This run uses the ASAP7 PDK with modified .lib files. The gates' delay, capacitance and power values were changed, so the results differ from those of the original ASAP7. The other PDK files (.lef, .gds, wire RC) are unchanged.

**config.mk**
```make
export PLATFORM = asap7
export DESIGN_NAME = sram_port_arbiter
export DESIGN_NICKNAME = d
export VERILOG_FILES = /design/src/rtl/sram_port_arbiter.sv
export SDC_FILE = /design/constraint.sdc
export NUM_CORES = 1
export LEC_CHECK = 0
export ABC_AREA = 1
export BUFFER_PORTS_ARGS = -buffer_cell BUFx4_ASAP7_75t_R
export CAP_MARGIN = 5
export CORE_MARGIN = 1
export CORE_UTILIZATION = 50
export CORNER = TC
export CTS_BUF_LIST = BUFx16f_ASAP7_75t_R
export DETAILED_ROUTE_END_ITERATION = 7
export GPL_ROUTABILITY_DRIVEN = 0
export HOLD_SLACK_MARGIN = 8.0
export PLACE_DENSITY = 0.81
export SLEW_MARGIN = 20
export SYNTH_ARGS = -nofsm -noshare
export SYNTH_HDL_FRONTEND = slang
export SYNTH_SLANG_ARGS = --single-unit
export TC_NLDM_LIB_FILES = /design/modified/asap7sc7p5t_AO_RVT_TT_nldm_211120.lib /design/modified/asap7sc7p5t_INVBUF_RVT_TT_nldm_220122.lib /design/modified/asap7sc7p5t_OA_RVT_TT_nldm_211120.lib /design/modified/asap7sc7p5t_SIMPLE_RVT_TT_nldm_211120.lib /design/modified/asap7sc7p5t_SEQ_RVT_TT_nldm_220123.lib
export TNS_END_PERCENT = 5
```
**constraint.sdc**
```tcl
# times in ps, capacitances in fF
create_clock -name CLK -period 190 [get_ports CLK]
set_input_delay 19 -clock CLK [delete_from_list [all_inputs] [get_ports CLK]]
set_output_delay 19 -clock CLK [all_outputs]
set_load 5 [all_outputs]
```
**src/rtl/sram_port_arbiter.sv**
```systemverilog
`default_nettype none
// +----------------------------------------------------------------------------+
// | Module      : sram_port_arbiter                                            |
// | Description : Shares one external SRAM between the fetch read port and the |
// |               data read/write port. Data wins arbitration; a multi-cycle   |
// |               sequencer drives registered SRAM strobes and returns data.   |
// | Revision    : 1.0 - initial release                                        |
// +----------------------------------------------------------------------------+
module sram_port_arbiter #(
  parameter int unsigned ACCESS_CYCLES = 2  // cycles strobes are held, 1..15
) (
  input  logic        CLK,
  input  logic        RST,
  input  logic        IF_REQ,
  input  logic [31:0] IF_ADDR,
  output logic [31:0] IF_RDATA,
  output logic        IF_DONE,
  input  logic        MEM_REQ,
  input  logic        MEM_WE,
  input  logic [31:0] MEM_ADDR,
  input  logic [31:0] MEM_WDATA,
  input  logic [3:0]  MEM_BE,
  output logic [31:0] MEM_RDATA,
  output logic        MEM_DONE,
  output logic        STALL_REQ,
  output logic [19:0] SRAM_ADDR,
  output logic [31:0] SRAM_DQ_O,
  output logic        SRAM_DQ_T,
  input  logic [31:0] SRAM_DQ_I,
  output logic        SRAM_CE_N,
  output logic        SRAM_OE_N,
  output logic        SRAM_WE_N,
  output logic [3:0]  SRAM_BE_N
);

  typedef enum logic [2:0] {
    IDLE   = 3'd0,
    IF_RD  = 3'd1,
    MEM_RD = 3'd2,
    MEM_WR = 3'd3,
    WR_REC = 3'd4,
    DONE   = 3'd5
  } state_t;

  // Counter value on the final strobe cycle of an access.
  localparam logic [3:0] c_last_cnt = 4'(ACCESS_CYCLES - 1);

  state_t      state_q, state_d;
  logic [3:0]  cnt_q, cnt_d;
  logic        own_mem_q, own_mem_d;   // 1 = data port owns the transaction
  logic [19:0] addr_q, addr_d;         // doubles as the registered SRAM_ADDR
  logic [31:0] wdata_q, wdata_d;       // doubles as the registered SRAM_DQ_O
  logic [3:0]  be_q, be_d;
  logic        ce_n_q, ce_n_d;
  logic        oe_n_q, oe_n_d;
  logic        we_n_q, we_n_d;
  logic [3:0]  be_n_q, be_n_d;
  logic        dq_t_q, dq_t_d;
  logic        if_done_q, if_done_d;
  logic        mem_done_q, mem_done_d;
  logic [31:0] if_rdata_q, mem_rdata_q;
  logic        w_rd_last;
  logic        w_unused_addr_bits;

  // Address bits outside the 1M-word SRAM window and the byte offset are dropped.
  assign w_unused_addr_bits = ^{IF_ADDR[31:22], IF_ADDR[1:0], MEM_ADDR[31:22], MEM_ADDR[1:0]};

  // Final strobe cycle of a read: the pad data is sampled at the end of it.
  assign w_rd_last = ((state_q == IF_RD) || (state_q == MEM_RD)) && (cnt_q == c_last_cnt);

  // Arbitration and access sequencing; transaction fields are latched only in IDLE.
  always_comb begin
    state_d   = state_q;
    cnt_d     = cnt_q;
    own_mem_d = own_mem_q;
    addr_d    = addr_q;
    wdata_d   = wdata_q;
    be_d      = be_q;
    case (state_q)
      IDLE: begin
        if (MEM_REQ) begin
          own_mem_d = 1'b1;
          if (MEM_WE && (MEM_BE == 4'h0)) begin
            // Nothing to write: complete without touching the SRAM.
            state_d = DONE;
          end else begin
            addr_d  = MEM_ADDR[21:2];
            wdata_d = MEM_WDATA;
            be_d    = MEM_BE;
            cnt_d   = 4'd0;
            state_d = MEM_WE ? MEM_WR : MEM_RD;
          end
        end else if (IF_REQ) begin
          own_mem_d = 1'b0;
          addr_d    = IF_ADDR[21:2];
          cnt_d     = 4'd0;
          state_d   = IF_RD;
        end
      end
      IF_RD, MEM_RD: begin
        if (cnt_q == c_last_cnt) state_d = DONE;
        else                     cnt_d   = cnt_q + 4'd1;
      end
      MEM_WR: begin
        if (cnt_q == c_last_cnt) state_d = WR_REC;
        else                     cnt_d   = cnt_q + 4'd1;
      end
      WR_REC:  state_d = DONE;
      DONE:    state_d = IDLE;
      default: state_d = IDLE;
    endcase
  end

  // Strobe values for the coming cycle, decoded from the next state so pads are registered.
  always_comb begin
    ce_n_d     = 1'b1;
    oe_n_d     = 1'b1;
    we_n_d     = 1'b1;
    be_n_d     = 4'hF;
    dq_t_d     = 1'b0;
    if_done_d  = (state_d == DONE) && !own_mem_d;
    mem_done_d = (state_d == DONE) &&  own_mem_d;
    case (state_d)
      IF_RD, MEM_RD: begin
        ce_n_d = 1'b0;
        oe_n_d = 1'b0;
        be_n_d = 4'h0;
      end
      MEM_WR: begin
        ce_n_d = 1'b0;
        we_n_d = 1'b0;
        be_n_d = ~be_d;
        dq_t_d = 1'b1;
      end
      WR_REC: begin
        // WE_N released while data and chip enable stay put for hold time.
        ce_n_d = 1'b0;
        be_n_d = ~be_d;
        dq_t_d = 1'b1;
      end
      default: ;
    endcase
  end

  // State, transaction fields, pad registers and read-data capture.
  always_ff @(posedge CLK) begin
    if (RST) begin
      state_q     <= IDLE;
      cnt_q       <= 4'd0;
      own_mem_q   <= 1'b0;
      addr_q      <= 20'd0;
      wdata_q     <= 32'd0;
      be_q        <= 4'h0;
      ce_n_q      <= 1'b1;
      oe_n_q      <= 1'b1;
      we_n_q      <= 1'b1;
      be_n_q      <= 4'hF;
      dq_t_q      <= 1'b0;
      if_done_q   <= 1'b0;
      mem_done_q  <= 1'b0;
      if_rdata_q  <= 32'd0;
      mem_rdata_q <= 32'd0;
    end else begin
      state_q    <= state_d;
      cnt_q      <= cnt_d;
      own_mem_q  <= own_mem_d;
      addr_q     <= addr_d;
      wdata_q    <= wdata_d;
      be_q       <= be_d;
      ce_n_q     <= ce_n_d;
      oe_n_q     <= oe_n_d;
      we_n_q     <= we_n_d;
      be_n_q     <= be_n_d;
      dq_t_q     <= dq_t_d;
      if_done_q  <= if_done_d;
      mem_done_q <= mem_done_d;
      if (w_rd_last) begin
        if (own_mem_q) mem_rdata_q <= SRAM_DQ_I;
        else           if_rdata_q  <= SRAM_DQ_I;
      end
    end
  end

  assign IF_RDATA  = if_rdata_q;
  assign IF_DONE   = if_done_q;
  assign MEM_RDATA = mem_rdata_q;
  assign MEM_DONE  = mem_done_q;
  assign SRAM_ADDR = addr_q;
  assign SRAM_DQ_O = wdata_q;
  assign SRAM_DQ_T = dq_t_q;
  assign SRAM_CE_N = ce_n_q;
  assign SRAM_OE_N = oe_n_q;
  assign SRAM_WE_N = we_n_q;
  assign SRAM_BE_N = be_n_q;

  // Stall while any requester is waiting; drops in the completion cycle of the last one.
  assign STALL_REQ = (IF_REQ & ~if_done_q) | (MEM_REQ & ~mem_done_q);

endmodule
`default_nettype wire

```
**asap7_excerpts/config.mk**
```make
# From asap7/config.mk (excerpt)
# A value set with ?= is a default, which the design's own settings replace.
export DONT_USE_CELLS          = *x1p*_ASAP7* *xp*_ASAP7*
export DONT_USE_CELLS          += SDF* ICG*
export PLACE_DENSITY ?= 0.60
export MIN_ROUTING_LAYER       ?= M2
export MIN_CLK_ROUTING_LAYER   ?= M4
export MAX_ROUTING_LAYER       ?= M7
```
**asap7_excerpts/tech.lef**
```lef
# From asap7/lef/asap7_tech_1x_201209.lef (excerpt)
LAYER M1
  TYPE ROUTING ;
  DIRECTION VERTICAL ;
  PITCH 0.036 ;
  WIDTH 0.018 ;
END M1
LAYER M2
  TYPE ROUTING ;
  DIRECTION HORIZONTAL ;
  WIDTH 0.018 ;
  PITCH 0.045 0.036 ;
END M2
LAYER M3
  TYPE ROUTING ;
  DIRECTION VERTICAL ;
  PITCH 0.036 ;
  WIDTH 0.018 ;
END M3
LAYER M4
  TYPE ROUTING ;
  DIRECTION HORIZONTAL ;
  PITCH 0.048 ;
  WIDTH 0.024 ;
END M4
LAYER M5
  TYPE ROUTING ;
  DIRECTION VERTICAL ;
  PITCH 0.048 ;
  WIDTH 0.024 ;
END M5
LAYER M6
  TYPE ROUTING ;
  DIRECTION HORIZONTAL ;
  PITCH 0.064 ;
  WIDTH 0.032 ;
END M6
LAYER M7
  TYPE ROUTING ;
  DIRECTION VERTICAL ;
  PITCH 0.064 ;
  WIDTH 0.032 ;
  TYPE ROUTING ;
  DIRECTION VERTICAL ;
END M7
# From asap7/lef/asap7sc7p5t_28_R_1x_220121a.lef (excerpt)
SITE asap7sc7p5t
  CLASS CORE ;
  SIZE 0.054 BY 0.270 ;
END asap7sc7p5t
```
**asap7_excerpts/setRC.tcl**
```tcl
# From asap7/setRC.tcl (excerpt)
# Resistance in kohm and capacitance in fF, per um of wire. Final timing uses extracted values instead.
set_layer_rc -layer M2 -resistance 4.62311E-02 -capacitance 1.84542E-01
set_layer_rc -layer M3 -resistance 3.63251E-02 -capacitance 1.53955E-01
set_layer_rc -layer M4 -resistance 2.03083E-02 -capacitance 1.89434E-01
set_layer_rc -layer M5 -resistance 1.93005E-02 -capacitance 1.71593E-01
set_layer_rc -layer M6 -resistance 1.18619E-02 -capacitance 1.76146E-01
set_layer_rc -layer M7 -resistance 1.25311E-02 -capacitance 1.47030E-01
set_wire_rc -signal -resistance 3.23151E-02 -capacitance 1.73323E-01
set_wire_rc -clock -resistance 5.13971E-02 -capacitance 1.44549E-01
```
**asap7_excerpts/modified/cells.lib**
```liberty
/* modified .lib (not the original values) */
/* Excerpt of the modified library that the flow read. It holds, for a selection of cell families,
   the type with the most instances after synthesis (run 1). Some cells of the worst setup path
   after layout (run 1) are included. Delay tables are given for some arcs of that path, cut to the
   rows and columns near its slews and loads. Where several tables fit an arc's edges, the slowest
   sets its delay; tables that set no delay on this path are left out. Further tables are examples,
   with their first few index points only. Units and nominal conditions, the same in each file, are
   given once. Everything else is left out. */
/* /design/modified/asap7sc7p5t_AO_RVT_TT_nldm_211120.lib (modified) */
library (asap7sc7p5t_AO_RVT_TT_nldm_211120) {
  delay_model : table_lookup;
  capacitive_load_unit (1,ff);
  leakage_power_unit : "1pW";
  time_unit : "1ps";
  voltage_unit : "1V";
  input_threshold_pct_fall : 50;
  input_threshold_pct_rise : 50;
  nom_voltage : 0.7;
  output_threshold_pct_fall : 50;
  output_threshold_pct_rise : 50;
  slew_lower_threshold_pct_fall : 10;
  slew_lower_threshold_pct_rise : 10;
  slew_upper_threshold_pct_fall : 90;
  slew_upper_threshold_pct_rise : 90;
  lu_table_template (delay_template_7x7_x1) {
    variable_1 : input_net_transition;
    variable_2 : total_output_net_capacitance;
  }
  cell (AO21x1_ASAP7_75t_R) {
    area : 0.08748;
    leakage_power () {
      value : 241.453;
    }
    pin (Y) {
      direction : output;
      function : "(A1 * A2) + (B)";
      max_capacitance : 46.08;
      timing () {
        related_pin : "A1";
        timing_sense : positive_unate;
        timing_type : combinational;
        cell_rise (delay_template_7x7_x1) {
          index_1 ("5, 10");
          index_2 ("0.72, 1.44");
          values ( \
            "11.9482, 14.2934", \
            "12.7422, 15.0862" \
          );
        }
      }
    }
    pin (A1) {
      direction : input;
      capacitance : 0.594947;
    }
    pin (A2) {
      direction : input;
      capacitance : 0.609921;
    }
    pin (B) {
      direction : input;
      capacitance : 0.610689;
    }
  }
}
/* /design/modified/asap7sc7p5t_INVBUF_RVT_TT_nldm_220122.lib (modified) */
library (asap7sc7p5t_INVBUF_RVT_TT_nldm_211120) {
  lu_table_template (delay_template_7x7_x1) {
    variable_1 : input_net_transition;
    variable_2 : total_output_net_capacitance;
  }
  cell (BUFx2_ASAP7_75t_R) {
    area : 0.0729;
    leakage_power () {
      value : 211.46;
    }
    pin (Y) {
      direction : output;
      function : "A";
      max_capacitance : 92.16;
    }
    pin (A) {
      direction : input;
      capacitance : 0.523593;
    }
  }
  cell (BUFx6f_ASAP7_75t_R) {
    area : 0.1458;
    pin (Y) {
      direction : output;
      function : "A";
      max_capacitance : 184.32;
      timing () {
        related_pin : "A";
        timing_sense : positive_unate;
        timing_type : combinational;
        cell_fall (delay_template_7x7_x1) {
          index_1 ("20, 40");
          index_2 ("5.76, 11.52");
          values ( \
            "15.2613, 17.7104", \
            "19.2415, 21.7756" \
          );
        }
      }
    }
    pin (A) {
      direction : input;
      capacitance : 1.17881;
    }
  }
  cell (INVx1_ASAP7_75t_R) {
    area : 0.04374;
    leakage_power () {
      value : 98.7365;
    }
    pin (Y) {
      direction : output;
      function : "!A";
      max_capacitance : 46.08;
      timing () {
        related_pin : "A";
        timing_sense : negative_unate;
        timing_type : combinational;
        cell_rise (delay_template_7x7_x1) {
          index_1 ("5, 10");
          index_2 ("0.72, 1.44");
          values ( \
            "6.76901, 9.64443", \
            "8.52537, 11.3836" \
          );
        }
      }
    }
    pin (A) {
      direction : input;
      capacitance : 0.508341;
    }
  }
}
/* /design/modified/asap7sc7p5t_OA_RVT_TT_nldm_211120.lib (modified) */
library (asap7sc7p5t_OA_RVT_TT_nldm_211120) {
  lu_table_template (delay_template_7x7_x1) {
    variable_1 : input_net_transition;
    variable_2 : total_output_net_capacitance;
  }
  power_lut_template (power_template_7x7_x1) {
    variable_1 : input_transition_time;
    variable_2 : total_output_net_capacitance;
  }
  cell (OA211x2_ASAP7_75t_R) {
    area : 0.11664;
    leakage_power () {
      value : 224.993;
    }
    pin (Y) {
      direction : output;
      function : "(A1 * B * C) + (A2 * B * C)";
      max_capacitance : 92.16;
      internal_power () {
        related_pin : "C";
        when : "(!A1 * A2 * B)";
        rise_power (power_template_7x7_x1) {
          index_1 ("5, 10, 20");
          index_2 ("1.44, 2.88, 5.76");
          values ( \
            "0.180626, 0.18656, 0.19414", \
            "0.178735, 0.184801, 0.192902", \
            "0.177387, 0.182989, 0.190603" \
          );
        }
      }
    }
    pin (A1) {
      direction : input;
      capacitance : 0.53202;
    }
    pin (A2) {
      direction : input;
      capacitance : 0.56343;
    }
    pin (B) {
      direction : input;
      capacitance : 0.429255;
    }
    pin (C) {
      direction : input;
      capacitance : 0.440855;
    }
  }
  cell (OA21x2_ASAP7_75t_R) {
    area : 0.10206;
    pin (Y) {
      direction : output;
      function : "(A1 * B) + (A2 * B)";
      max_capacitance : 92.16;
      timing () {
        related_pin : "B";
        timing_sense : positive_unate;
        timing_type : combinational;
        when : "(A1 * !A2)";
        cell_rise (delay_template_7x7_x1) {
          index_1 ("5, 10, 20, 40");
          index_2 ("1.44, 2.88, 5.76");
          values ( \
            "16.5625, 19.3576, 24.2058", \
            "17.4371, 20.2309, 25.0896", \
            "19.1766, 21.9659, 26.8158", \
            "22.2644, 25.0875, 29.9799" \
          );
        }
      }
    }
    pin (A1) {
      direction : input;
      capacitance : 0.604606;
    }
    pin (A2) {
      direction : input;
      capacitance : 0.637531;
    }
    pin (B) {
      direction : input;
      capacitance : 0.624193;
    }
  }
}
/* /design/modified/asap7sc7p5t_SIMPLE_RVT_TT_nldm_211120.lib (modified) */
library (asap7sc7p5t_SIMPLE_RVT_TT_nldm_211120) {
  lu_table_template (delay_template_7x7_x1) {
    variable_1 : input_net_transition;
    variable_2 : total_output_net_capacitance;
  }
  power_lut_template (power_template_7x7_x1) {
    variable_1 : input_transition_time;
    variable_2 : total_output_net_capacitance;
  }
  cell (AND2x2_ASAP7_75t_R) {
    area : 0.08748;
    leakage_power () {
      value : 365.478;
    }
    pin (Y) {
      direction : output;
      function : "(A * B)";
      max_capacitance : 92.16;
      timing () {
        related_pin : "B";
        timing_sense : positive_unate;
        timing_type : combinational;
        cell_rise (delay_template_7x7_x1) {
          index_1 ("5, 10");
          index_2 ("1.44, 2.88");
          values ( \
            "13.3773, 15.8698", \
            "14.519, 17.0067" \
          );
        }
      }
    }
    pin (A) {
      direction : input;
      capacitance : 0.526825;
    }
    pin (B) {
      direction : input;
      capacitance : 0.573691;
    }
  }
  cell (NAND2x1_ASAP7_75t_R) {
    area : 0.08748;
    leakage_power () {
      value : 258.196;
    }
    pin (Y) {
      direction : output;
      function : "(!A) + (!B)";
      max_capacitance : 46.08;
      timing () {
        related_pin : "B";
        timing_sense : negative_unate;
        timing_type : combinational;
        cell_rise (delay_template_7x7_x1) {
          index_1 ("5, 10, 20");
          index_2 ("0.72, 1.44");
          values ( \
            "5.13559, 7.00439", \
            "6.19882, 8.03285", \
            "8.11812, 10.2357" \
          );
        }
      }
      internal_power () {
        related_pin : "B";
        rise_power (power_template_7x7_x1) {
          index_1 ("5, 10");
          index_2 ("0.72, 1.44, 2.88");
          values ( \
            "0.209407, 0.217737, 0.224483", \
            "0.201168, 0.207695, 0.215244" \
          );
        }
      }
    }
    pin (A) {
      direction : input;
      capacitance : 0.980281;
    }
    pin (B) {
      direction : input;
      capacitance : 0.980428;
    }
  }
  cell (NOR2x1_ASAP7_75t_R) {
    area : 0.08748;
    leakage_power () {
      value : 160.843;
    }
    pin (Y) {
      direction : output;
      function : "(!A * !B)";
      max_capacitance : 46.08;
      timing () {
        related_pin : "B";
        timing_sense : negative_unate;
        timing_type : combinational;
        cell_rise (delay_template_7x7_x1) {
          index_1 ("10, 20");
          index_2 ("1.44, 2.88, 5.76");
          values ( \
            "9.03787, 13.0444, 21.0215", \
            "11.2359, 15.3523, 23.3567" \
          );
        }
      }
    }
    pin (A) {
      direction : input;
      capacitance : 0.741006;
    }
    pin (B) {
      direction : input;
      capacitance : 0.752713;
    }
  }
  cell (OR2x2_ASAP7_75t_R) {
    area : 0.08748;
    leakage_power () {
      value : 202.751;
    }
    pin (Y) {
      direction : output;
      function : "(A) + (B)";
      max_capacitance : 92.16;
      timing () {
        related_pin : "A";
        timing_sense : positive_unate;
        timing_type : combinational;
        cell_rise (delay_template_7x7_x1) {
          index_1 ("5, 10, 20");
          index_2 ("1.44, 2.88, 5.76");
          values ( \
            "12.3355, 14.5847, 18.6084", \
            "13.5117, 15.7716, 19.7971", \
            "15.7567, 17.9874, 22.0113" \
          );
        }
      }
    }
    pin (A) {
      direction : input;
      capacitance : 0.567523;
    }
    pin (B) {
      direction : input;
      capacitance : 0.583256;
    }
  }
  cell (XOR2x2_ASAP7_75t_R) {
    area : 0.16038;
    leakage_power () {
      value : 413.98;
    }
    pin (Y) {
      direction : output;
      function : "(A * !B) + (!A * B)";
      max_capacitance : 92.16;
      timing () {
        related_pin : "A";
        timing_sense : positive_unate;
        timing_type : combinational;
        when : "!B";
        cell_rise (delay_template_7x7_x1) {
          index_1 ("5, 10, 20");
          index_2 ("1.44, 2.88, 5.76");
          values ( \
            "22.3974, 26.1959, 32.7059", \
            "23.5703, 27.3662, 33.8761", \
            "25.7451, 29.5233, 36.0105" \
          );
        }
      }
    }
    pin (A) {
      direction : input;
      capacitance : 0.856378;
    }
    pin (B) {
      direction : input;
      capacitance : 0.903989;
    }
  }
}
/* /design/modified/asap7sc7p5t_SEQ_RVT_TT_nldm_220123.lib (modified) */
library (asap7sc7p5t_SEQ_RVT_TT_nldm_220123) {
  lu_table_template (delay_template_7x7) {
    variable_1 : input_net_transition;
    variable_2 : total_output_net_capacitance;
  }
  power_lut_template (passive_power_template_7x1) {
    variable_1 : input_transition_time;
  }
  cell (DFFHQNx1_ASAP7_75t_R) {
    area : 0.2916;
    leakage_power () {
      value : 328.524;
    }
    pin (QN) {
      direction : output;
      function : "IQN";
      max_capacitance : 46.08;
      timing () {
        related_pin : "CLK";
        timing_sense : non_unate;
        timing_type : rising_edge;
        cell_rise (delay_template_7x7) {
          index_1 ("5, 10");
          index_2 ("2.88, 5.76");
          values ( \
            "39.3986, 48.1816", \
            "40.5423, 49.3242" \
          );
        }
      }
    }
    pin (CLK) {
      direction : input;
      capacitance : 0.493725;
      internal_power () {
        when : "(!D * !QN)";
        fall_power (passive_power_template_7x1) {
          index_1 ("5, 10, 20");
          values ( \
            "0.832064, 0.827087, 0.818534" \
          );
        }
      }
    }
    pin (D) {
      direction : input;
      capacitance : 0.581175;
    }
    ff (IQN,IQNN) {
      clocked_on : "CLK";
      next_state : "!D";
    }
  }
}
```
The following results are with the modified .lib, not the original.
=== Word level (Yosys, flattened, before mapping) ===
Index checks and enable logic that the tools add are counted.
W data, S select, Z words.

* Add/subtract/negate cells: 1
* Eq/ne operators: 14
* Reduce and logical (&&, ||, !) cells: 20
* Bitwise gates (word level): 8
* Multiplexer cells: 26

{| class="wikitable"
|+ Operator list
! cell !! number
|-
| $mux W20 || 3
|-
| $mux W4 || 7
|-
| $pmux W4 S2 || 2
|-
| $mux W3 || 5
|-
| $eq A3 B2 Y1 const B || 4
|-
| $pmux W3 S4 || 1
|-
| $eq A3 B3 Y1 const B || 3
|-
| $mux W1 || 8
|-
| $eq A3 B1 Y1 const B || 2
|-
| $ne A3 B3 Y1 const B || 2
|-
| $reduce_and A3 Y1 || 2
|-
| $reduce_or A2 Y1 || 3
|-
| $add A4 B1 Y4 const B || 1
|-
| $eq A4 B1 Y1 const B || 1
|-
| $logic_and A1 B1 Y1 || 4
|-
| $logic_not A4 Y1 || 1
|-
| $ne A2 B2 Y1 const B || 2
|-
| $not A1 Y1 || 4
|-
| $not A4 Y4 || 1
|-
| $reduce_and A2 Y1 || 2
|-
| $reduce_and A4 Y1 || 1
|-
| $reduce_bool A2 Y1 || 2
|-
| $reduce_or A4 Y1 || 1
|-
| $logic_not A3 Y1 || 1
|-
| 5 further kinds || 6
|}

* Flip-flop bits (word level): 138
* Bits of input ports: 137

=== Depth between registers and ports, before layout ===
Gate-level depths: netlist (run 1).

* Depth in word-level cells: 8
* Gate-level depth with buffers: 9

=== Least setup slack after synthesis (run 1) ===
OpenSTA, ideal clock, no wires.

* Kind: reg2reg
* Start: register state_q[2]
* End: register addr_q[10], in the netlist SRAM_ADDR[10]
* Setup time: 9.2 ps
* Arrival: 164.3 ps
* Data required time: 180.8 ps
* Slack: 16.5 ps
* Cell stages (with the launch flop): 9
* Cell sequence: DFFHQNx1 -> INVx3 -> NOR2x1 -> OA21x2 -> NAND2x2 -> BUFx3 -> NAND2x1 -> AND2x2 -> OA21x2

* Cells in the longest elaborated chain, start to end: 2

{| class="wikitable"
|+ Ends and longest elaborated chain
! what !! RTL line !! text
|-
| from (decl) || 48 || <nowiki>state_t state_q, state_d;</nowiki>
|-
| from (signal assigned) || 164 || <nowiki>state_q <= state_d;</nowiki>
|-
| $logic_not A3 Y1 || 79 || <nowiki>case (state_q)</nowiki>
|-
| $reduce_and A3 Y1 (no source line) || - ||
|-
| to (signal assigned) || 167 || <nowiki>addr_q <= addr_d;</nowiki>
|-
| to (decl) || 51 || <nowiki>logic [19:0] addr_q, addr_d;</nowiki>
|}

Every way passes these cells.
A chain may end at the register's enable or synchronous reset.

=== Worst setup path in the final report (run 1) ===
* Start: register state_q[0]
* End: register addr_q[15], in the netlist SRAM_ADDR[15]

Same word-level chain as after synthesis.

=== The excerpt's cells in the synthesized netlist (run 1) ===
{| class="wikitable"
|+ Instances and area
! cell type !! number !! total area (µm²)
|-
| NAND2x1 || 142 || 12.422
|-
| INVx1 || 140 || 6.124
|-
| DFFHQNx1 || 138 || 40.241
|-
| OA211x2 || 96 || 11.197
|-
| AND2x2 || 43 || 3.762
|-
| BUFx2 || 30 || 2.187
|-
| AO21x1 || 22 || 1.925
|-
| OA21x2 || 21 || 2.143
|-
| NOR2x1 || 11 || 0.962
|-
| OR2x2 || 5 || 0.437
|-
| XOR2x2 || 1 || 0.160
|-
| other types (16) || 60 || 7.173
|-
| all cells || 709 || 88.734
|}

=== Slew, load and delay along the final worst setup path (run 1) ===
With extracted wires. A load is pins plus wire; the timer also models wire resistance, so a delay can differ from the table's value at that load.

* Kind: reg2reg
* Launch clock arrival: 35.9 ps

{| class="wikitable"
|+ Arcs
! cell type !! timing arc !! edges !! wire delay to the input (ps) !! input slew (ps) !! fanout !! load (fF) !! arc delay (ps)
|-
| DFFHQNx1 || CLK->QN || rise->rise || 0.0 || 7.2 || 4 || 4.97 || 46.1
|-
| NAND2x2 || B->Y || rise->fall || 0.3 || 37.3 || 3 || 4.23 || 11.7
|-
| NOR2x1 || B->Y || fall->rise || 0.3 || 14.6 || 4 || 3.38 || 15.4
|-
| OA21x2 || B->Y || rise->rise || 0.2 || 24.7 || 1 || 1.95 || 20.8
|-
| NAND2x2 || A->Y || rise->fall || 0.1 || 11.3 || 10 || 11.81 || 14.2
|-
| BUFx6f || A->Y || fall->fall || 0.7 || 26.1 || 12 || 11.10 || 17.9
|-
| NAND2x1 || B->Y || fall->rise || 1.5 || 13.4 || 1 || 0.76 || 6.9
|-
| AND2x2 || B->Y || rise->rise || 0.1 || 9.4 || 1 || 0.72 || 13.1
|-
| OA21x2 || B->Y || rise->rise || 0.1 || 6.4 || 1 || 0.90 || 15.7
|}

* Arrival: 201.3 ps
* Data required time: 216.4 ps
* Slack: 15.2 ps

The following results are with the modified .lib, not the original.
==> run_results.csv, run 1 <==
group,metric,value,unit
cts,cts_setup_buffers,0,
outcome,status,"finished clean",
global_routing,grt_max_degree,81,
critical_path,critical_path_class,"reg2reg",
detailed_routing,via_count,6422,
sta,slew_violations,0,
critical_path,worstPathRequired,216,ps
placement,dp.cells,1021,
logic_synthesis,yosysWarnings,1,
detailed_routing,wl_m3,796,um
floorplanning,core,176,sq um
critical_path,cp_data_arrival_time,201,ps
logic_synthesis,synth_nets,846,
sta,fmaxAchievable,5720,MHz
detailed_routing,drt_iter0_drc,137,
logic_synthesis,yosysUniqueCellTypes,27,
cts,cts.reportedPaths.clkPinSlew,9,ps
critical_path,cp-startpoint,"state_q[0]",
global_routing,gr-total-overflow,0,
critical_path,start_kind,"flip-flop",
detailed_routing,wl_m2,706,um
cts,cts.root.buffer_cell,"BUFx16f",
power,p_per_area,42300,mW/mm^2
cts,clk_latency,36,ps
critical_path,cp_num_buf_inv,1,
logic_synthesis,syn_inst,709,
critical_path,cp_slowest_cell,"DFFHQNx1",
critical_path,regToRegSetupSlack,15,ps
detailed_routing,drc,0,
sta,relSlewSlack,72.3,%
detailed_routing,viasPerCell,6.07,
critical_path,path_cells,"NAND2x2, NOR2x1, OA21x2, NAND2x2, BUFx6f, NAND2x1, AND2x2, OA21x2",
critical_path,reg2regPathDepth,8,
cts,numCtsBuffers,17,
sta,fin_crit_sh,92.0,%
floorplanning,design.portCount,264,
floorplanning,fp.dieW,15.3,um
min_path,min_from,"MEM_WDATA[19]",
min_path,hp-class,"in2reg",
cts,clk_path_buf_depth,2,
power,peakVddDrop,14.8,mV
finish,instances_no_fill,1058,
sta,tightest_slew,88.6,ps
detailed_routing,wl_per_cell,1.74,um
sta,setup-violations-final,0,
critical_path,end_kind,"flip-flop",
critical_path,max_stage_delay,46,ps
detailed_routing,firstDrtPassIters,3,
logic_synthesis,ys_seq_elements,138,
detailed_routing,wl,1840,um
cts,postCtsResizedCells,0,
global_routing,grt_pass1_wl,2960,um
cts,cts_sinks,138,
sta,hold_viol,0,
placement,portBuffers,239,
floorplanning,fp.dieArea,235,sq um
cts,htree_levels,4,
logic_synthesis,seq_area_frac_synth,45.3,%
finish,num_antenna_cells,0,
sta,tns,0,ps
floorplanning,die_h,15.3,um
floorplanning,rows,49,
sta,hold_ws,11.1,ps
critical_path,r2r-end,"SRAM_ADDR[15]",
detailed_routing,wl_m4,210,um
finish,drive_above_1_share,49.7,%
global_routing,grtUsageTotal,9.72,%
min_path,whs_path_depth,2,
cts,holdBufCountCts,5,
finish,nNetsFinal,1084,
critical_path,r2r_start,"state_q[0]",
critical_path,crit_fanout,12,
placement,hpwl,1390,um
logic_synthesis,syn_avg_cell_area,0.125,sq um
cts,cts_tree,"done",
job,maxCapViolCount,0,
global_routing,grt_pass1_vias,6201,
sta,layout_min_cycle_time,175,ps
critical_path,crit_family,"simple AND/OR/NAND/NOR gates",
floorplanning,initial_core_util,50.5,%
sta,worst_clock_skew,3.61,ps
detailed_routing,antenna_left,0,
logic_synthesis,syn_area,88.7,sq um
finish,layout-area-overhead-vs-synth,38.9,%
power,power_leakage,212,nW
min_path,min_to,"SRAM_DQ_O[19]",
sta,grt_setup_unrepaired,"false",
cell usage after synthesis (all sizes together):
cell	number	share of area [%]
AO22	1	0.15
NAND3	6	1.1
INV	146	7.3
DFFHQN	138	45
AOI211	1	0.20
NAND2	149	15
BUF	43	3.8
AOI21	9	1.2
AO21	22	2.2
AND3	3	0.30
AOI22	4	0.66
OAI21	3	0.39
NOR3	2	0.51
NOR2	14	1.6
AND2	43	4.2
OR3	2	0.20
XOR2	1	0.18
OR2	5	0.49
OA21	21	2.4
OA211	96	13
power breakdown:
group          switching (mW)  total, mW  leakage, nW  internal [mW]
Clock                   0.424       1.21         16.9          0.781
Sequential              0.140       2.01         43.9           1.87
Combinational            1.04       2.01          151          0.966
Total                    1.61       5.22          212           3.61
worst register-to-register path, stage by stage (launching register included):
cell,delay (ps)
DFFHQNx1,46
NAND2x2,12
NOR2x1,16
OA21x2,21
NAND2x2,14
BUFx6f,19
NAND2x1,8
AND2x2,13
OA21x2,16
sequential cells by signal, summed over array words and instances (netlist names), 3 cells and up:
signal     flops
SRAM_ADDR     20
cnt_q          4
be_q           4
SRAM_BE_N      4
MEM_RDATA     32
state_q        3
IF_RDATA      32
SRAM_DQ_O     32
area by class of cell:
cell class                      count  area (sq um)
Multi-Input combinational cell    382          38.6
Clock buffer                       17          5.45
Fill cell                         909          52.5
Tap cell                           98          2.86
Timing Repair Buffer              262          26.9
Clock inverter                     15          2.74
Sequential cell                   138          40.2
Inverter                          146          6.52
worst max-delay path by stage:
stage / end / slack (ps) / depth (start not counted)
6_report: SRAM_ADDR[15] / 15 / 8
3_3_place_gp: SRAM_ADDR[10] / 19 / 8
5_1_grt: SRAM_ADDR[15] / 8 / 8
3_5_place_dp: SRAM_ADDR[15] / 18 / 8
4_1_cts: SRAM_ADDR[15] / 15 / 8
2_1_floorplan: SRAM_ADDR[10] / 17 / 8
logic make-up (layout without fill, tap and decap cells):
kind of cell / after synthesis / in the layout / share of synthesized area (%)
AND/OR/NAND/NOR: 224 / 224 / 23.5
buffers and inverters: 189 / 440 / 11.1
AO/OA/AOI/OAI: 157 / 157 / 19.8
flip-flops: 138 / 138 / 45.3
XOR/XNOR: 1 / 1 / 0.181
per-stage QoR:
stage / cell area, sq um / utilization [%] / setup slack, ps / total power, mW
after floorplan: 88.7 / - / 16.5 / 3.46
after global placement: 115 / 65.3 / 19.4 / 4.03
after detailed placement: 115 / 65.3 / 17.7 / 4.04
after CTS: 123 / 70.1 / 15.3 / 5.25
after global routing: 123 / 70.1 / 7.88 / 5.36
final: 123 / 70.1 / 15.2 / 5.22
per-layer routing:
metal / up-vias / global-route usage (%) / part of all wire, %
M1: 2696 / - / -
M2: 3183 / 21.4 / 38
M3: 397 / 17.6 / 43
M4: 146 / 4.81 / 11
M5: 0 / 4.32 / 7.0
M6: 0 / 0 / 0
M7: - / 0 / 0
cells in the final DEF, fill, tap and decap left out, drive strengths merged:
| cell | instances |
|---|---|
| AOI21 | 9 |
| AO22 | 1 |
| NAND3 | 6 |
| NOR3 | 2 |
| AND3 | 3 |
| AND2 | 43 |
| CKINVDC | 6 |
| AO21 | 22 |
| AOI211 | 1 |
| INV | 155 |
| OR3 | 2 |
| DFFHQN | 138 |
| OAI21 | 3 |
| NOR2 | 14 |
| BUF | 279 |
| AOI22 | 4 |
| NAND2 | 149 |
| XOR2 | 1 |
| OA211 | 96 |
| OA21 | 21 |
| OR2 | 5 |
Note: power is estimated with default switching activity, not from simulation.
==> run 2: changes to the inputs <==
CORE_ASPECT_RATIO = 0.6   (was not set)
RECOVER_POWER = 100   (was not set)
The following results are with the modified .lib, not the original.
==> run 2 against run 1 <==
- wire length is 10% higher
- worst setup slack worse by 8.5 ps
- fmax fell by 4.7%
- clock skew grew 5.6 ps
- sequential share of layout area shrank 0.44 points
- critical path depth decreased by 3
- power rose by 1.3%
- first-iteration DRC count grew 61%
- via count up 4.4%
- combinational power about the same
- largest cell class unchanged
- die area increased by 0.75%
- largest power group is now combinational cells
==> run_results.csv, run 2 (same netlist as run 1, synthesis figures left out) <==
group,metric,value,unit
floorplanning,design.portCount,264,
sta,slew_violations,0,
detailed_routing,top_layer_used,"M5",
critical_path,cp_data_arrival_time,209,ps
power,p_per_area,42300,mW/mm^2
critical_path,r2r-end,"SRAM_DQ_O[31]",
global_routing,grt_pass1_vias,6148,
finish,seq_area,40.2,sq um
sta,worst_clock_skew,9.19,ps
placement,portBuffers,239,
cts,postCtsResizedCells,0,
critical_path,regToRegSetupSlack,7,ps
critical_path,reg2regPathDepth,5,
critical_path,r2r_start,"state_q[1]",
critical_path,critical_path_class,"reg2reg",
power,power_leakage,215,nW
cts,cts_sinks,138,
floorplanning,fp.dieArea,237,sq um
detailed_routing,via_count,6707,
detailed_routing,wl_m4,265,um
sta,relSlewSlack,71.1,%
sta,fin_crit_sh,96.5,%
min_path,hp-class,"in2reg",
detailed_routing,wl,2030,um
sta,tns,0,ps
floorplanning,initial_core_util,51.7,%
cts,cts.reportedPaths.clkPinSlew,8,ps
sta,tightest_slew,92.5,ps
critical_path,crit_fanout,50,
global_routing,grt_max_degree,62,
floorplanning,die_h,12.3,um
cts,htree_levels,4,
detailed_routing,wl_per_cell,1.92,um
detailed_routing,viasPerCell,6.33,
sta,hold_viol,0,
cts,numCtsBuffers,17,
finish,layout-area-overhead-vs-synth,40.8,%
cts,cts_tree,"done",
sta,setup-violations-final,0,
finish,mostFrequentLayoutCells,"BUFx4 (239), NAND2x1 (145), INVx1 (141)",
finish,fill_cells,818,
sta,layout_min_cycle_time,183,ps
global_routing,grtUsageTotal,10.2,%
placement,hpwl,1520,um
detailed_routing,firstDrtPassIters,3,
sta,fmaxAchievable,5450,MHz
outcome,status,"finished clean",
detailed_routing,wl_m2,867,um
floorplanning,core,172,sq um
detailed_routing,drc,0,
finish,num_antenna_cells,0,
job,maxCapViolCount,0,
cts,clk_latency,41,ps
finish,drive_above_1_share,50.6,%
cts,clk_path_buf_depth,2,
finish,final_common_cell,"BUFx4",
critical_path,worstPathRequired,215,ps
finish,nNetsFinal,1109,
critical_path,cp-startpoint,"state_q[1]",
detailed_routing,drt_iter0_drc,221,
detailed_routing,wl_m3,784,um
detailed_routing,antenna_left,0,
finish,post-route-util,72.8,%
finish,multi_input_area,38.4,sq um
cts,cts.root.buffer_cell,"BUFx16f",
critical_path,end_kind,"flip-flop",
floorplanning,rows,37,
sta,grt_setup_unrepaired,"false",
critical_path,cp-endpoint,"SRAM_DQ_O[31]",
floorplanning,fp.dieW,19.2,um
power,peakVddDrop,12.6,mV
global_routing,gr-total-overflow,0,
critical_path,start_kind,"flip-flop",
global_routing,grt_pass1_wl,3100,um
-- run 2: cell types whose count changed in the layout (fill, tap and decap cells not counted), moves of 3 or more --
cell,previous run,this run
NAND2x1,142,145
NAND2x2,7,4
BUFx2,5,31
INVx3,5,2
-- run 2: through the flow --
step	setup slack, ps	instance area, sq um	total power [mW]	hold slack [ps]	std cells
finish	6.63	125	5.29	9.36	1059
global route	4.41	125	5.42	8.05	1059
CTS	13.6	123	5.29	8.42	1033
detailed placement	16.6	114	4.05	40.6	996
global placement	18.2	114	4.03	40.3	996
floorplan	16.5	88.7	3.46	24.9	709
-- run 2: per-layer routing --
metal / GRT usage (%) / vias to the layer above
M7: 0 / -
M6: 0 / 0
M5: 3.65 / 0
M4: 5.63 / 142
M3: 16.2 / 440
M2: 25.3 / 3379
M1: - / 2746
-- run 2: area by class of cell --
type                            instances  share of cell area, %
Clock inverter                         15                   2.67
Tap cell                               74                   1.73
Inverter                              146                   5.20
Timing Repair Buffer                  287                   23.1
Clock buffer                           17                   4.36
Multi-Input combinational cell        382                   30.8
Sequential cell                       138                   32.2
-- run 2: timing repair --
action | CTS | global route
hold buffers | 5 | 21
setup buffers | 0 | 5
setup endpoints to repair | 0 | 6
endpoints found under the hold margin | 13 | 23
-- run 2: worst max-delay path, stage by stage, from the launching register on --
cell	delay [ps]
DFFHQNx1	45
NAND2x2	16
NOR3x2	17
NAND2x2	17
BUFx24	19
OA211x2	30
-- run 2: how the worst min path moves through the flow --
stage	from	to	slack (ps)	cells after the start
CTS	MEM_WDATA[2]	SRAM_DQ_O[2]	8	2
global route	MEM_WDATA[30]	SRAM_DQ_O[30]	8	2
global placement	RST	cnt_q[3]	40	2
floorplan	MEM_BE[0]	be_q[0]	25	2
detailed placement	RST	cnt_q[2]	41	2
finish	SRAM_DQ_I[19]	IF_RDATA[19]	9	2
-- run 2: power breakdown --
part | internal [mW] | switching (mW) | total (mW)
registers | 1.86 | 0.139 | 2.00
logic | 0.987 | 1.06 | 2.04
clock network | 0.792 | 0.449 | 1.24
==> run 3: changes to the inputs <==
ABC_AREA = not set   (was 1)
CELL_PAD_IN_SITES_DETAIL_PLACEMENT = 1   (was not set)
CELL_PAD_IN_SITES_GLOBAL_PLACEMENT = 1   (was not set)
CORE_UTILIZATION = 38   (was 50)
PLACE_DENSITY = 0.82   (was 0.81)
The following results are with the modified .lib, not the original.
==> run 3 against run 2 <==
- flip-flop and latch count unchanged
- combinational power rose by 9%
- clock-buffer cell count stayed put
- worst setup slack got worse by 1.1 ps
- core utilization fell by 19 points
- clock power decreased by 7%
- clock skew decreased by 6.2 ps
- die area increased by 23%
- synthesized area down 3.3%
- highest routed layer unchanged
==> run_results.csv, run 3 <==
group,metric,value,unit
logic_synthesis,synth_nets,814,
cts,cts_tree,"done",
cts,cts_setup_buffers,0,
detailed_routing,firstDrtPassIters,4,
sta,fin_crit_sh,97.1,%
detailed_routing,drc,0,
cts,cts_sinks,138,
power,power_leakage,202,nW
critical_path,critical_path_class,"reg2reg",
cts,clk_latency,36,ps
critical_path,regToRegSetupSlack,6,ps
placement,hpwl,1690,um
sta,fmaxAchievable,5420,MHz
critical_path,r2r-end,"SRAM_ADDR[14]",
critical_path,worstPathRequired,220,ps
detailed_routing,via_count,6827,
cts,holdBufCountCts,1,
power,switching_share,28.8,%
logic_synthesis,syn_avg_cell_area,0.127,sq um
sta,hold_ws,10.1,ps
critical_path,crit_top_cell,"OA211x2",
cts,htree_levels,4,
logic_synthesis,syn_inst,677,
sta,hold_viol,0,
power,seqPwrFrac,36.8,%
logic_synthesis,netlist_top_cells_area,"DFFHQNx1 (47%), OA211x2 (16%), AO21x1 (8.9%), INVx1 (6.8%), OR2x2 (5.9%)",
detailed_routing,wl_m4,346,um
logic_synthesis,yosysUniqueCellTypes,32,
logic_synthesis,synthFlopType,"DFFHQNx1",
finish,layout-area-overhead-vs-synth,37.2,%
job,maxCapViolCount,0,
cts,cts.root.buffer_cell,"BUFx16f",
cts,numCtsBuffers,17,
logic_synthesis,async_flop_share,0,%
placement,dpl-instance-area,111,sq um
power,pwr-share-comb,41.7,%
sta,tightest_slew,89.4,ps
floorplanning,design.portCount,264,
logic_synthesis,seq_area_frac_synth,46.9,%
critical_path,cp_data_arrival_time,215,ps
outcome,status,"finished clean",
min_path,hp-class,"in2reg",
floorplanning,fp.dieArea,292,sq um
global_routing,grtUsageTotal,9.55,%
sta,tns,0,ps
min_path,whs_path_depth,3,
power,switchingPower,1.54,mW
sta,worst_clock_skew,2.98,ps
finish,mostFrequentLayoutCells,"BUFx4 (239), DFFHQNx1 (138), INVx1 (137)",
cts,cts.reportedPaths.clkPinSlew,8,ps
detailed_routing,drt_iter0_drc,157,
critical_path,end_kind,"flip-flop",
detailed_routing,viasPerCell,6.81,
finish,fill_cells,1527,
sta,layout_min_cycle_time,184,ps
critical_path,reg2regPathDepth,6,
finish,nNetsFinal,1044,
critical_path,path_cells,"BUFx6f, AND3x1, OA211x2, BUFx2, OR2x2, OA211x2",
finish,num_antenna_cells,0,
logic_synthesis,yosysWarnings,1,
global_routing,grt_pass1_wl,3480,um
global_routing,gr-total-overflow,0,
global_routing,grt_pass1_vias,6674,
logic_synthesis,ys_seq_elements,138,
finish,final_common_cell,"BUFx4",
critical_path,crit_fanout,20,
finish,post-route-cell-area,118,sq um
power,power.internal,3.79,mW
floorplanning,initial_core_util,39.2,%
floorplanning,die_h,13.6,um
sta,setup-violations-final,0,
sta,relSlewSlack,72.1,%
critical_path,r2r_start,"state_q[2]",
logic_synthesis,ys_top_cells_by_count,"DFFHQNx1 (138), INVx1 (133), OA211x2 (117)",
logic_synthesis,synth_most_common_cell,"DFFHQNx1",
floorplanning,core,219,sq um
cts,clk_path_buf_depth,2,
critical_path,max_stage_delay,36,ps
detailed_routing,wl_m2,995,um
placement,portBuffers,239,
critical_path,cp_slowest_cell,"DFFHQNx1",
detailed_routing,wl_m3,842,um
power,peakVddDrop,17.5,mV
power,clkPwrFrac,21.5,%
floorplanning,fp.dieW,21.4,um
cts,postCtsResizedCells,0,
power,p_per_area,45300,mW/mm^2
sta,slew_violations,0,
detailed_routing,antenna_left,0,
min_path,min_from,"RST",
logic_synthesis,yosys.area.top_type,"DFFHQNx1",
logic_synthesis,yosys.area.top_type_share,46.9,%
detailed_routing,wl_per_cell,2.27,um
critical_path,start_kind,"flip-flop",
floorplanning,rows,42,
sta,grt_setup_unrepaired,"false",
detailed_routing,wl,2280,um
min_path,min_to,"be_q[3]",
global_routing,grt_max_degree,73,
logic_synthesis,syn_area,85.8,sq um
finish,drive_above_1_share,55.1,%
[run 3: critical path, delay by kind of cell, from the launching register on]
kind	cells	cell delay, ps
DFF	1	36
and+or+nand+nor	2	36
AOI/OAI and AO/OA	2	57
buffers and inverters	2	42
[run 3: stage by stage]
step                      setup WS, ps  total power, mW  cells  utilization, %
after floorplan                   1.84             3.59    677               -
after CTS                         8.74             5.37   1003            53.8
final                             5.51             5.33   1003            53.7
after detailed placement          10.1             4.23    971            50.7
after global placement            12.3             4.21    971            50.7
after global routing             0.659             5.47   1003            53.7
[run 3: how the worst max path moves through the flow]
stage	from	to	cells after the start
after floorplan	cnt_q[0]	IF_RDATA[0]	7
after global placement	state_q[1]	cnt_q[3]	6
after detailed placement	cnt_q[0]	MEM_RDATA[15]	7
after CTS	state_q[1]	cnt_q[3]	6
after global routing	cnt_q[0]	MEM_RDATA[6]	7
final	state_q[2]	SRAM_ADDR[14]	6
[run 3: layer usage]
layer | GRT usage [%] | vias up | part of all wire [%]
M5 | 2.89 | 0 | 4.1
M1 | - | 2692 | -
M7 | 0 | - | 0
M4 | 6.87 | 120 | 15
M3 | 14.8 | 474 | 37
M2 | 22.9 | 3541 | 44
M6 | 0 | 0 | 0
[run 3: logic make-up after synthesis]
family                 Yosys count  synth area share, %
AO/OA/AOI/OAI                  229                 28.4
buffers and inverters          188                 11.9
flip-flops                     138                 46.9
AND/OR/NAND/NOR                121                 12.7
XOR/XNOR                         1                0.204
[run 3: power groups by stage]
stage | clock, mW | sequential [mW] | combinational [mW]
finish | 1.15 | 1.96 | 2.22
floorplan | 0 | 1.98 | 1.61
global placement | 0 | 1.98 | 2.23
CTS | 1.16 | 1.96 | 2.25
detailed placement | 0 | 1.98 | 2.24
global route | 1.19 | 1.97 | 2.32
[run 3: cell type report]
| cell class | count | area, sq um | share of cell area (%) |
|---|---|---|---|
| repair buffers | 264 | 27.2 | 23.1 |
| inverters | 135 | 5.93 | 5.04 |
| well taps | 84 | 2.45 | 2.08 |
| clock buffers | 17 | 5.45 | 4.63 |
| flip-flops and latches | 138 | 40.2 | 34.2 |
| clock inverters | 14 | 1.17 | 0.990 |
| multi-input cells | 351 | 35.4 | 30.0 |
